`config.mk`:
```
export PLATFORM = asap7
export DESIGN_NAME = fan_sample_sched
export DESIGN_NICKNAME = d
export VERILOG_FILES = /design/src/rtl/fan_sample_sched_pkg.sv /design/src/rtl/fan_sample_sched_sync_edge.sv /design/src/rtl/fan_sample_sched.sv
export SDC_FILE = /design/constraint.sdc
export NUM_CORES = 1
export LEC_CHECK = 0
export ABC_AREA = 1
export BUFFER_PORTS_ARGS = -buffer_cell BUFx2_ASAP7_75t_R
export CORE_ASPECT_RATIO = 1.25
export CORE_MARGIN = 0.5
export CORE_UTILIZATION = 62
export CORNER = BC
export DETAILED_ROUTE_END_ITERATION = 6
export GPL_TIMING_DRIVEN = 1
export PLACE_DENSITY = 0.86
export SYNTH_ARGS = -nofsm -noshare
export SYNTH_HDL_FRONTEND = slang
export SYNTH_HIERARCHICAL = 1
export SYNTH_MINIMUM_KEEP_SIZE = 0
export SYNTH_SLANG_ARGS = --single-unit
```
`constraint.sdc`:
```
# times in ps, capacitances in fF
create_clock -name clk_i -period 400 [get_ports clk_i]
set_input_delay 80 -clock clk_i [delete_from_list [all_inputs] [get_ports clk_i]]
set_output_delay 80 -clock clk_i [all_outputs]
set_load 2 [all_outputs]
```
`src/rtl/fan_sample_sched_pkg.sv`:
```
// Shared state encoding for the FanCTRL sample sequencer and its neighbours.
// Latency: n/a (constants and a pure helper function only).
// Backpressure: n/a.
package fan_sample_sched_pkg;

  localparam int STATE_W = 2;

  localparam logic [STATE_W-1:0] ST_IDLE    = 2'd0;
  localparam logic [STATE_W-1:0] ST_WAIT    = 2'd1;
  localparam logic [STATE_W-1:0] ST_CAPTURE = 2'd2;
  localparam logic [STATE_W-1:0] ST_STROBE  = 2'd3;

  // A sample is in flight from the capture cycle up to and including its strobe
  function automatic logic state_is_busy(input logic [STATE_W-1:0] st);
    return (st == ST_CAPTURE) || (st == ST_STROBE);
  endfunction

endpackage

```
`src/rtl/fan_sample_sched_sync_edge.sv`:
```
// 2-FF synchronizer for an asynchronous pin with rising-edge detect.
// Latency: level follows the pin after 2 clocks; rise pulses in the first cycle the level is high.
// Backpressure: none, free-running; one single-cycle pulse per synchronised rising edge.
module fan_sample_sched_sync_edge (
  input  logic i_clk,
  input  logic i_rst_n,
  input  logic i_async,
  output logic o_level,
  output logic o_rise
);

  logic r_meta;
  logic r_sync;
  logic r_sync_d;

  // Two flops resolve metastability, the third holds last cycle's level for edge detect
  always_ff @(posedge i_clk or negedge i_rst_n) begin
    if (!i_rst_n) begin
      r_meta   <= 1'b0;
      r_sync   <= 1'b0;
      r_sync_d <= 1'b0;
    end else begin
      r_meta   <= i_async;
      r_sync   <= r_meta;
      r_sync_d <= r_sync;
    end
  end

  assign o_level = r_sync;
  assign o_rise  = r_sync & ~r_sync_d;

endmodule

```
`src/rtl/fan_sample_sched.sv`:
```
// Sample sequencer ahead of FanCTRL: clk_en tick, dataVaild strobe, held ADC/SET samples, overrun flag.
// Latency: auto strobe every TICKS_PER_SAMPLE*PRESCALE clocks; ext edge to strobe 3 clocks + up to PRESCALE.
// Backpressure: none; an ext request arriving while a sample is in flight is dropped and flagged.
module fan_sample_sched
  import fan_sample_sched_pkg::*;
#(
  parameter int ADC_BITWIDTH     = 4,
  parameter int PRESCALE         = 10,
  parameter int TICKS_PER_SAMPLE = 10000
) (
  input  logic                    clk_i,
  input  logic                    rstn_i,
  input  logic                    ena_i,
  input  logic                    mode_auto_i,
  input  logic                    ext_strb_i,
  input  logic                    config_en_i,
  input  logic [ADC_BITWIDTH-1:0] ADC_value_i,
  input  logic [ADC_BITWIDTH-1:0] SET_value_i,
  output logic                    clk_en_o,
  output logic                    dataVaild_STRB_o,
  output logic [ADC_BITWIDTH-1:0] ADC_value_o,
  output logic [ADC_BITWIDTH-1:0] SET_value_o,
  output logic                    config_en_o,
  output logic                    busy_o,
  output logic                    overrun_o,
  output logic [STATE_W-1:0]      state_o
);

  localparam int PW = $clog2(PRESCALE);
  localparam int TW = $clog2(TICKS_PER_SAMPLE);
  localparam logic [PW-1:0] PRE_LAST  = PW'(PRESCALE - 1);
  localparam logic [TW-1:0] TICK_LAST = TW'(TICKS_PER_SAMPLE - 1);

  logic [PW-1:0]           r_pre;
  logic [TW-1:0]           r_tick;
  logic [STATE_W-1:0]      r_state;
  logic                    r_mode_d;
  logic                    r_overrun;
  logic [ADC_BITWIDTH-1:0] r_adc;
  logic [ADC_BITWIDTH-1:0] r_set;

  logic [TW-1:0]           w_tick_inc;
  logic [TW-1:0]           w_tick_nxt;
  logic [STATE_W-1:0]      w_state_nxt;
  logic                    w_clk_en;
  logic                    w_cfg;
  logic                    w_cfg_rise;
  logic                    w_ext_lvl;
  logic                    w_ext_rise;
  logic                    w_hold_off;
  logic                    w_busy;
  logic                    w_capture;
  logic                    w_strobe;
  logic                    w_unused;

  fan_sample_sched_sync_edge u_cfg_sync (
    .i_clk   (clk_i),
    .i_rst_n (rstn_i),
    .i_async (config_en_i),
    .o_level (w_cfg),
    .o_rise  (w_cfg_rise)
  );

  fan_sample_sched_sync_edge u_ext_sync (
    .i_clk   (clk_i),
    .i_rst_n (rstn_i),
    .i_async (ext_strb_i),
    .o_level (w_ext_lvl),
    .o_rise  (w_ext_rise)
  );

  // Config acts on its level and the ext pin on its edge; the other halves are not needed
  assign w_unused = &{1'b0, w_cfg_rise, w_ext_lvl};

  // Config or disable overrides every state and suppresses any strobe due this cycle
  assign w_hold_off = ~ena_i | w_cfg;
  assign w_clk_en   = (r_pre == PRE_LAST);
  assign w_busy     = state_is_busy(r_state);
  assign w_capture  = (r_state == ST_CAPTURE) & ~w_hold_off;
  assign w_tick_inc = r_tick + 1'b1;

  // Free-running prescaler, independent of enable and FSM state
  always_ff @(posedge clk_i or negedge rstn_i) begin
    if (!rstn_i) begin
      r_pre <= '0;
    end else begin
      r_pre <= w_clk_en ? '0 : r_pre + 1'b1;
    end
  end

  // Next-state, tick count and strobe decode
  always_comb begin
    w_state_nxt = r_state;
    w_tick_nxt  = r_tick;
    w_strobe    = 1'b0;
    if (w_hold_off) begin
      w_state_nxt = ST_IDLE;
      w_tick_nxt  = '0;
    end else begin
      case (r_state)
        ST_IDLE: begin
          w_tick_nxt  = '0;
          w_state_nxt = ST_WAIT;
        end
        ST_WAIT: begin
          if (mode_auto_i != r_mode_d) begin
            // Source switched mid-wait: restart the interval from scratch
            w_tick_nxt = '0;
          end else if (mode_auto_i) begin
            // The tick that brings the count to its last value starts the capture,
            // so the strobe lands on the following tick: one full period per sample
            if (w_clk_en) begin
              w_tick_nxt = w_tick_inc;
              if (w_tick_inc == TICK_LAST) begin
                w_state_nxt = ST_CAPTURE;
              end
            end
          end else begin
            w_tick_nxt = '0;
            if (w_ext_rise) begin
              w_state_nxt = ST_CAPTURE;
            end
          end
        end
        ST_CAPTURE: begin
          w_state_nxt = ST_STROBE;
        end
        ST_STROBE: begin
          if (w_clk_en) begin
            w_strobe    = 1'b1;
            w_tick_nxt  = '0;
            w_state_nxt = ST_WAIT;
          end
        end
        default: begin
          w_state_nxt = ST_IDLE;
          w_tick_nxt  = '0;
        end
      endcase
    end
  end

  // FSM state, tick count and last-seen mode for change detection
  always_ff @(posedge clk_i or negedge rstn_i) begin
    if (!rstn_i) begin
      r_state  <= ST_IDLE;
      r_tick   <= '0;
      r_mode_d <= 1'b0;
    end else begin
      r_state  <= w_state_nxt;
      r_tick   <= w_tick_nxt;
      r_mode_d <= mode_auto_i;
    end
  end

  // Sample holding: ADC only on capture; SET also follows the pins while configuring
  always_ff @(posedge clk_i or negedge rstn_i) begin
    if (!rstn_i) begin
      r_adc <= '0;
      r_set <= '0;
    end else begin
      if (w_capture) begin
        r_adc <= ADC_value_i;
      end
      if (w_capture || w_cfg) begin
        r_set <= SET_value_i;
      end
    end
  end

  // Sticky overrun: an ext request while a sample is in flight; config clears it
  always_ff @(posedge clk_i or negedge rstn_i) begin
    if (!rstn_i) begin
      r_overrun <= 1'b0;
    end else if (w_cfg) begin
      r_overrun <= 1'b0;
    end else if (w_ext_rise && !mode_auto_i && w_busy) begin
      r_overrun <= 1'b1;
    end
  end

  assign clk_en_o         = w_clk_en;
  assign dataVaild_STRB_o = w_strobe;
  assign ADC_value_o      = r_adc;
  assign SET_value_o      = r_set;
  assign config_en_o      = w_cfg;
  assign busy_o           = w_busy;
  assign overrun_o        = r_overrun;
  assign state_o          = r_state;

endmodule

```
Yosys cells after proc, flatten, opt, wreduce, memory -nomap -nowiden
Cells that the tools add are included.
{ "totals": {"mem_count": 0, "romBits": 0, "reg_bits": 35, "mem_bits_rw": 0, "latchBits": 0} }
{ "classes": {"order_cmp": 0, "div": 0, "bitwise": 6, "muxes": 20, "addsub": 2, "mul": 0, "eq_ne": 12, "shift": 0, "n_reduce_logical": 10} }
{ "op_table": {"columns": ["cell", "n"], "rows": [
  ["14-bit 2-to-1 mux", 5],
  ["14-bit case mux with 3 select lines", 1],
  ["14-bit by 1-bit adder with 14-bit output (second input constant)", 1],
  ["14-bit equality test (second input constant)", 1],
  ["2-bit 2-to-1 mux", 7],
  ["4-bit != test (second input constant)", 3],
  ["2-bit case mux with 4 select lines", 1],
  ["3-bit != test (second input constant)", 2],
  ["1-bit 2-to-1 mux", 5],
  ["5-bit != test (second input constant)", 1],
  ["5-bit AND reduction", 1],
  ["4-bit by 1-bit adder with 4-bit output (second input constant)", 1],
  ["2-bit equality test (second input constant)", 2],
  ["4-bit equality test (second input constant)", 1],
  ["4-bit 2-to-1 mux", 1],
  ["4-bit nonzero test", 1],
  ["1-bit NOT", 3],
  ["3-bit AND reduction", 1],
  ["1-bit AND", 2],
  ["2-bit by 1-bit equality test with 1-bit output (second input constant)", 1],
  ["1-bit logical AND", 2],
  ["2-bit logical NOT", 1],
  ["1-bit logical OR", 2],
  ["2-bit nonzero test", 1],
  ["3 further kinds", 3]
]} }

Longest topological paths before layout
Gate-level depths: netlist of the first run.
{ "logic_depth": {"word_depth": 8, "ltp_mapped": 11, "depth_no_buf": 11} }

Modules after synthesis
Netlist of the first run, hierarchy kept.
{ "modules_own_cells": {"columns": ["module", "seq_area_each_um2", "area_each_um2", "n_inst", "cells_per_inst"], "rows": [
  ["fan_sample_sched", 11.372, 25.836, 1, 188],
  ["fan_sample_sched_sync_edge", 1.137, 1.487, 2, 8]
]} }

Worst setup path after synthesis of the first run
OpenSTA, ideal clock, no wires.
{ "synth_timing": {"path_kind": "input port to flip-flop", "from": "input ena_i", "to": "register r_tick[0]", "required_ps": 385.3, "slack_ps": 165.5, "path_stages": 10, "arrival_ps": 219.8, "path_cell_list": "INVx1 -> NOR2x1 -> AND3x1 -> BUFx4f -> NOR2x1 -> INVx2 -> NAND2x1 -> BUFx6f -> NAND2x1 -> OA21x2"} }
{ "synth_between": {"elab_chain_cells": 4, "word_cells_on_any_way": 7, "classes_between": "eq/ne: 2; mux: 1; bitwise: 2; reduce/logical: 2"} }
{ "synth_rtl": {"columns": ["item", "line", "text"], "rows": [
  ["from (decl)", "fan_sample_sched.sv:13", "input logic ena_i,"],
  ["1-bit NOT (*)", "fan_sample_sched.sv:76", "assign w_hold_off = ~ena_i | w_cfg;"],
  ["1-bit OR (*)", "fan_sample_sched.sv:76", null],
  ["5-bit != test (no line), or another cell as far along", null, null],
  ["3-bit AND reduction (no line)", null, null],
  ["to (signal assigned)", "fan_sample_sched.sv:151", "r_tick <= w_tick_nxt;"],
  ["to (decl)", "fan_sample_sched.sv:35", "logic [TW-1:0] r_tick;"]
]} }
Mark *: on every way between the ends. The rest lies on a longest branch, timed or not.
A chain may end at the register's enable or synchronous reset.

Worst setup path in the final report of the first run
{ "layout_timing": {"from": "input ena_i", "to": "register r_tick[2]"} }
The elaborated chain is that of the path after synthesis.

==> flow_summary_export.csv, run 1 <==
group,metric,value,unit
critical_path,cp.required,424,ps
power_and_ir_drop,leakage,15.1,nW
synth,synth_warnings,34,
power_and_ir_drop,peakVddDrop,1.94,mV
status,status,"finished, final reports clean",
final_layout,antennaDiodeCount,0,
critical_path,cp_top_family,"simple AND/OR/NAND/NOR gates",
drt,first_pass_iters,2,
critical_path,crit_chain,"BUFx2 -> INVx1 -> NOR2x1 -> AND3x1 -> NOR2x1 -> INVx2 -> NAND2x1 -> NAND2x1 -> AOI22x1 -> OA21x2",
cts,cts_hold_buf,0,
critical_path,crit_slowest_cell,"NAND2x1",
critical_path,critPathKind,"in2reg",
critical_path,r2r_slack,143,ps
grt,grt_pass1_vias,1809,
cts,cts_made_buffers,5,
critical_path,r2r_cells,9,
hold_path,worstHoldEndpoint,"u_cfg_sync/o_level",
critical_path,rr_startpoint,"u_cfg_sync/o_level",
drt,drt_iter0_markers,30,
timing,setup_viol,0,
drt,drc,0,
timing,max_freq,3.83,GHz
critical_path,crit_arrival,286,ps
cts,cts_tree,"built",
hold_path,hold_path_startpoint,"u_cfg_sync/r_meta",
synth,avgSynthCellArea,0.140,um2
cts,clockBufferDepth,2,
placement,port_buffers,28,
synth,syn_inst,201,
timing,fin_crit_sh,0.653,
power_and_ir_drop,power_switching_share,0.310,
timing,max_slew.worst_pin.slew,110,ps
floorplan,die_y,8.54,um
timing,fin_crit,261,ps
timing,rsz0062_at_grt,"no",
critical_path,path_buf_inv,3,
synth,syn_area,28.2,um2
hold_path,hold_depth,1,
placement,preCtsSetupSlack,104,ps
power_and_ir_drop,p_comb_frac,0.206,
final_layout,nNetsFinal,277,
drt,vias,1823,
floorplan,std_cell_rows,27,
drt,ant_nets,0,
final_layout,area_growth_syn_to_layout,18.8,%
floorplan,die-area,60.1,um2
cts,postCtsSetupBuffers,0,
critical_path,cp-start-kind,"input port",
critical_path,cp-end-kind,"flip-flop",
cts,h-tree-depth,2,
cts,clockRootBuffer,"BUFx2",
placement,gp_congestion,0.518,
timing,finalSetupTns,0,ps
timing,slew_headroom,0.656,
grt,grtUsageTotal,0.0990,
hold_path,min_path_type,"reg2reg",
timing,fin_skew,3.46,ps
drt,routed_via_density,5.75,
placement,dp_hpwl,331,um
floorplan,start_util,0.646,
power_and_ir_drop,p_clk_frac,0.341,
drt,drt_wl_total,430,um
job,max_cap_viol_count,0,
timing,finalHoldViolCount,0,
drt,routedWlPerCell,1.36,um
timing,setup_slack,139,ps
grt,grt_pass1_wl,730,um
cts,clock_sinks,35,
floorplan,core_area,43.7,um2
floorplan,ios,29,
cts,post_cts_resized,0,
critical_path,crit_fanout,11,
final_layout,drive_gt1_frac,0.270,
grt,overflow,0,
critical_path,slowest_delay,45,ps
power_and_ir_drop,p_sw,78.5,uW
critical_path,reg2reg_to,"r_tick[2]",
timing,drv_slew,0,
power_and_ir_drop,powerDensity,7550,nW/um2
cts,clock_latency,38,ps
power_and_ir_drop,intPower,175,uW
grt,grt_max_degree,36,
floorplan,die_w,7.04,um
cts,clkTransAtPathRegs,21,ps
power_and_ir_drop,p_seq_frac,0.453,
==> cell type report <==
type / count / area (um2)
Clock buffer: 7 / 0.773
Fill cell: 237 / 10.2
Inverter: 40 / 1.87
Multi-Input combinational cell: 118 / 12.5
Sequential cell: 35 / 13.3
Tap cell: 54 / 1.57
Tie cell: 35 / 1.53
Timing Repair Buffer: 28 / 2.04
==> worst max path at each step <==
stage          startpoint   endpoint  depth (start not counted)  slack, ps
2_1_floorplan       ena_i  r_tick[0]                         10        166
3_3_place_gp        ena_i  r_tick[2]                         10        106
3_5_place_dp        ena_i  r_tick[2]                         10        104
4_1_cts             ena_i  r_tick[2]                         10        142
5_1_grt             ena_i  r_tick[2]                         10        133
6_report            ena_i  r_tick[2]                         10        139
==> stage by stage <==
stage	power (mW)	hold WS [ps]	util	instance area [um2]	std cells
finish	0.253	31.4	0.767	33.5	317
global route	0.261	32.9	0.767	33.5	317
CTS	0.255	31.7	0.767	33.5	317
detailed placement	0.169	31.6	0.750	32.8	310
global placement	0.168	31.1	0.750	32.8	310
floorplan	0.150	30.8	-	29.6	233
==> flip-flops by register name, summed over array words and instances, names as in the netlist <==
| register | flops |
|---|---|
| u_ext_sync/r_sync_d | 1 |
| r_mode_d | 1 |
| u_cfg_sync/r_meta | 1 |
| state_o | 2 |
| r_pre | 4 |
| u_ext_sync/r_meta | 1 |
| SET_value_o | 4 |
| ADC_value_o | 4 |
| u_ext_sync/o_level | 1 |
| u_cfg_sync/o_level | 1 |
| r_tick | 14 |
| overrun_o | 1 |
==> power groups by stage <==
| stage | Sequential [mW] | Clock [mW] | Combinational, mW |
|---|---|---|---|
| 4_1_cts | 0.115 | 0.0877 | 0.0522 |
| 3_3_place_gp | 0.117 | 0 | 0.0510 |
| 2_1_floorplan | 0.116 | 0 | 0.0339 |
| 5_1_grt | 0.115 | 0.0914 | 0.0549 |
| 6_report | 0.115 | 0.0864 | 0.0521 |
| 3_5_place_dp | 0.117 | 0 | 0.0516 |
==> metal layers <==
layer	share of wire	wire, um	track usage
M2	0.34	148	0.200
M5	0.044	19	0.0448
M6	0	0	0
M7	0	0	0
M4	0.074	32	0.0202
M3	0.53	230	0.219
==> cell usage in the layout, fill, tap and decap left out, drive strengths merged <==
| cell | instances |
|---|---|
| AND3 | 7 |
| AND4 | 3 |
| AOI21 | 3 |
| NAND3 | 3 |
| XNOR2 | 1 |
| OA21 | 8 |
| NOR2 | 27 |
| NOR3 | 1 |
| OAI21 | 9 |
| AO21 | 11 |
| INV | 40 |
| AND2 | 7 |
| DFFASRHQN | 35 |
| NAND2 | 22 |
| AO32 | 5 |
| AOI22 | 1 |
| TIEHI | 35 |
| OAI22 | 6 |
| XOR2 | 3 |
| BUF | 35 |
| OR2 | 1 |
Power figures use the tool's default switching activity.
==> run 2: changes to the inputs <==
CORE_UTILIZATION = 52   (was 62)
PLACE_DENSITY = 0.77   (was 0.86)
clock period = 230 ps   (was 400 ps; I/O delays follow)
==> flow_summary_export.csv, run 2 (synthesis gave the netlist of run 1 again) <==
group,metric,value,unit
status,status,"finished, final reports clean",
grt,grtUsageTotal,0.0839,
critical_path,crit_chain,"NOR2x2 -> NAND2x2 -> NOR2x2 -> NAND2x2 -> OAI21x1 -> NAND2x1 -> NAND2x1 -> OAI21x1 -> NAND2x1 -> OAI21x1",
timing,setup_slack,10.9,ps
grt,grt_pass1_wl,750,um
drt,drt_wl_total,438,um
placement,placed_area,33.7,um2
drt,wirelength_m2,155,um
critical_path,crit_arrival,245,ps
grt,m3_usage,0.180,
drt,first_pass_iters,3,
cts,cts_made_buffers,5,
final_layout,antennaDiodeCount,0,
placement,gp_congestion,0.505,
cts,cts_hold_buf,0,
grt,grt_pass1_vias,1863,
grt,grt_max_degree,36,
drt,wl_m4,28,um
power_and_ir_drop,total_power,440,uW
grt,busiest_layer,"M3",
placement,preCtsSetupSlack,8.32,ps
timing,finalHoldViolCount,0,
timing,fin_skew,3.25,ps
final_layout,largest_reg_flops,14,
cts,clockRootBuffer,"BUFx2",
cts,h-tree-depth,2,
placement,dp_cells,325,
final_layout,drive_gt1_frac,0.302,
final_layout,final_cell_area,34.7,um2
drt,routedWlPerCell,1.31,um
final_layout,area_growth_syn_to_layout,22.9,%
grt,globalRoutem2Util,0.175,
cts,postCtsSetupBuffers,0,
floorplan,std_cell_rows,30,
timing,max_freq,4.56,GHz
critical_path,crit_fanout,8,
floorplan,start_util,0.533,
job,max_cap_viol_count,0,
cts,clock_sinks,35,
floorplan,ios,29,
critical_path,cp-start-kind,"flip-flop",
timing,setup_viol,0,
final_layout,nNetsFinal,288,
critical_path,cp_top_family,"simple AND/OR/NAND/NOR gates",
timing,finalSetupTns,0,ps
drt,vias,1849,
timing,hold_ws,3.89,ps
floorplan,die_w,7.59,um
power_and_ir_drop,peakVddDrop,2.73,mV
critical_path,cp.required,256,ps
critical_path,critPathKind,"reg2reg",
timing,fin_crit,219,ps
drt,drt_iter0_markers,37,
final_layout,n_fill_cell,299,
critical_path,path_buf_inv,0,
power_and_ir_drop,leakage,16.7,nW
critical_path,cp-end-kind,"flip-flop",
floorplan,die_y,9.24,um
drt,drc,0,
final_layout,regMostFlops,"r_tick",
floorplan,core_area,52.9,um2
placement,dp_hpwl,345,um
cts,clockBufferDepth,2,
grt,overflow,0,
power_and_ir_drop,powerDensity,12700,nW/um2
cts,clock_latency,38,ps
timing,rsz0062_at_grt,"no",
final_layout,instances_no_fill,335,
grt,grt.m4_usage,0.0252,
drt,routed_via_density,5.52,
drt,m3RoutedLength,238,um
placement,port_buffers,28,
timing,slew_headroom,0.645,
drt,ant_nets,0,
critical_path,slowest_delay,54,ps
timing,max_slew.worst_pin.slew,114,ps
final_layout,utilization,0.656,
final_layout,final_cell_mix,"35 x DFFASRHQNx1, 35 x TIEHIx1, 33 x INVx1, 33 x BUFx2, 21 x NOR2x1",
floorplan,die-area,70.1,um2
critical_path,crit_slowest_cell,"DFFASRHQNx1",
cts,post_cts_resized,0,
hold_path,min_path_type,"in2reg",
cts,clkTransAtPathRegs,24,ps
cts,cts_tree,"built",
timing,drv_slew,0,
timing,fin_crit_sh,0.953,
run 2: changes by cell type in the layout (fill, tap and decap cells not counted), sizes merged:
cell / change
INV: +1
BUF: +11
run 2: worst paths after layout:
kind	from	to	slack, ps	depth (start not counted)
max	r_tick[1]	state_o[1]	11	10
min	ext_strb_i	u_ext_sync/r_meta	4	1
max reg2reg	r_tick[1]	state_o[1]	11	10
min reg2reg	u_ext_sync/r_meta	u_ext_sync/o_level	32	1
max in group asynchronous	rstn_i	r_tick[11]	182	1
min in group asynchronous	rstn_i	r_tick[2]	25	1
run 2: metal layers:
metal | up-vias | part of all wire
M7 | - | 0
M6 | 0 | 0
M5 | 0 | 0.034
M4 | 20 | 0.064
M3 | 84 | 0.54
M2 | 1003 | 0.35
M1 | 742 | -
run 2: area by class of cell:
cell class / count / area [um2] / area share
sequential: 35 / 13.3 / 0.382
multi-input combinational: 118 / 12.5 / 0.360
timing repair buffer: 39 / 3.00 / 0.0866
clock inverter: 1 / 0.0875 / 0.00252
clock buffer: 7 / 0.714 / 0.0206
tap: 60 / 1.75 / 0.0504
tie: 35 / 1.53 / 0.0441
inverter: 40 / 1.87 / 0.0538
run 2: power by group:
part / internal, mW / total (mW) / switching [mW]
sequential: 0.184 / 0.200 / 0.0155
clock: 0.0711 / 0.150 / 0.0786
combinational: 0.0424 / 0.0903 / 0.0479
total: 0.298 / 0.440 / 0.142
==> run 3: changes to the inputs <==
CORE_UTILIZATION = 58   (was 52)
GPL_ROUTABILITY_DRIVEN = 0   (was not set)
PLACE_DENSITY = 0.81   (was 0.77)
clock period = 240 ps   (was 230 ps; I/O delays follow)
==> flow_summary_export.csv, run 3 (synthesis gave the netlist of run 1 again) <==
group,metric,value,unit
critical_path,crit_slowest_cell,"DFFASRHQNx1",
cts,cts_made_buffers,5,
grt,grt_max_degree,36,
final_layout,final_cell_mix,"35 x DFFASRHQNx1, 35 x TIEHIx1, 34 x BUFx2",
timing,drv_slew,0,
floorplan,core_area,46.5,um2
timing,setup_slack,13.5,ps
drt,first_pass_iters,4,
cts,clock_latency,38,ps
timing,finalSetupTns,0,ps
floorplan,die-area,63.7,um2
drt,routedWlPerCell,1.34,um
drt,drt_iter0_markers,30,
floorplan,start_util,0.607,
final_layout,regMostFlops,"r_tick",
timing,setup_viol,0,
final_layout,multi_input_area,12.5,um2
critical_path,cp-end-kind,"flip-flop",
floorplan,die_w,7.24,um
cts,h-tree-depth,2,
final_layout,area_growth_syn_to_layout,20.9,%
critical_path,cp-start-kind,"flip-flop",
critical_path,critPathKind,"reg2reg",
final_layout,final_cell_area,34.1,um2
critical_path,crit_chain,"NOR2x2 -> NAND2x2 -> NOR2x2 -> NAND2x2 -> OAI21x1 -> NAND2x1 -> NAND2x1 -> OAI21x1 -> NAND2x1 -> OAI21x1",
timing,max_slew.worst_pin.slew,109,ps
grt,grtUsageTotal,0.0943,
drt,ant_nets,0,
critical_path,cp_top_family,"simple AND/OR/NAND/NOR gates",
power_and_ir_drop,peakVddDrop,2.18,mV
cts,cts_hold_buf,0,
floorplan,die_y,8.80,um
floorplan,std_cell_rows,28,
cts,clockRootBuffer,"BUFx2",
placement,preCtsSetupSlack,18.0,ps
timing,finalHoldViolCount,0,
critical_path,slowest_delay,57,ps
timing,rsz0062_at_grt,"no",
final_layout,drive_gt1_frac,0.289,
grt,grt_pass1_wl,742,um
cts,postCtsSetupBuffers,0,
cts,cts_tree,"built",
grt,overflow,0,
floorplan,ios,29,
drt,routed_via_density,5.55,
final_layout,largest_reg_flops,14,
timing,fin_crit_sh,0.944,
placement,port_buffers,28,
grt,grt_pass1_vias,1743,
final_layout,n_fill_cell,254,
job,max_cap_viol_count,0,
cts,clkTransAtPathRegs,24,ps
status,status,"finished, final reports clean",
timing,fin_skew,4.02,ps
critical_path,path_buf_inv,0,
final_layout,seq_area,13.3,um2
placement,dp_hpwl,347,um
timing,fin_crit,227,ps
drt,drt_wl_total,436,um
placement,placed_area,33.3,um2
hold_path,min_path_type,"in2reg",
critical_path,crit_fanout,8,
final_layout,nNetsFinal,283,
drt,drc,0,
timing,slew_headroom,0.660,
power_and_ir_drop,leakage,15.9,nW
critical_path,crit_arrival,252,ps
critical_path,cp.required,265,ps
cts,clock_sinks,35,
power_and_ir_drop,powerDensity,12300,nW/um2
final_layout,antennaDiodeCount,0,
cts,post_cts_resized,0,
drt,vias,1808,
cts,clockBufferDepth,2,
timing,max_freq,4.41,GHz
==> run 3: cell types whose count changed in the layout (fill, tap and decap cells not counted), sizes merged <==
cell | previous run | this run
BUF | 46 | 42
INV | 41 | 40
==> run 3: worst reg2reg max path: stages, from the launching register on <==
cell,delay [ps]
DFFASRHQNx1,57
NOR2x2,22
NAND2x2,26
NOR2x2,26
NAND2x2,20
OAI21x1,10
NAND2x1,13
NAND2x1,9
OAI21x1,14
NAND2x1,9
OAI21x1,9
==> run 3: power breakdown <==
part | internal [mW] | leakage (nW) | switching, mW | total [mW]
clock network | 0.0707 | 0.565 | 0.0717 | 0.142
logic | 0.0409 | 11.4 | 0.0461 | 0.0870
registers | 0.176 | 3.85 | 0.0146 | 0.191
total | 0.288 | 15.9 | 0.132 | 0.420
==> run 3: metal layers <==
metal,global-route usage,vias to the layer above,wire length [um]
M5,0.0308,0,13
M4,0.0293,18,36
M1,-,732,-
M3,0.198,91,240
M2,0.202,967,145
M6,0,0,0
M7,0,-,0
==> run 3: final cells by class <==
| class | count | area share |
|---|---|---|
| Sequential cell | 35 | 0.389 |
| Multi-Input combinational cell | 118 | 0.366 |
| Timing Repair Buffer | 34 | 0.0752 |
| Inverter | 40 | 0.0547 |
| Tap cell | 56 | 0.0478 |
| Tie cell | 35 | 0.0449 |
| Clock buffer | 8 | 0.0231 |
==> run 3: final timing paths <==
| kind | cells after the start | from | slack [ps] | to |
|---|---|---|---|---|
| max | 10 | r_tick[1] | 13 | state_o[1] |
| min | 1 | config_en_i | 6 | u_cfg_sync/r_meta |
| max reg2reg | 10 | r_tick[1] | 13 | state_o[1] |
| min reg2reg | 1 | u_ext_sync/r_meta | 32 | u_ext_sync/o_level |
| max in group asynchronous | 1 | rstn_i | 190 | r_tick[12] |
| min in group asynchronous | 1 | rstn_i | 27 | r_pre[1] |
==> run 3: per-stage QoR <==
| step | hold slack [ps] | instances | util | power [mW] |
|---|---|---|---|---|
| after global routing | 4.24 | 326 | 0.733 | 0.432 |
| final | 6.28 | 326 | 0.733 | 0.420 |
| after detailed placement | 31.9 | 318 | 0.716 | 0.282 |
| after CTS | 6.12 | 326 | 0.733 | 0.422 |
| after floorplan | 30.8 | 233 | - | 0.251 |
| after global placement | 31.3 | 318 | 0.716 | 0.281 |
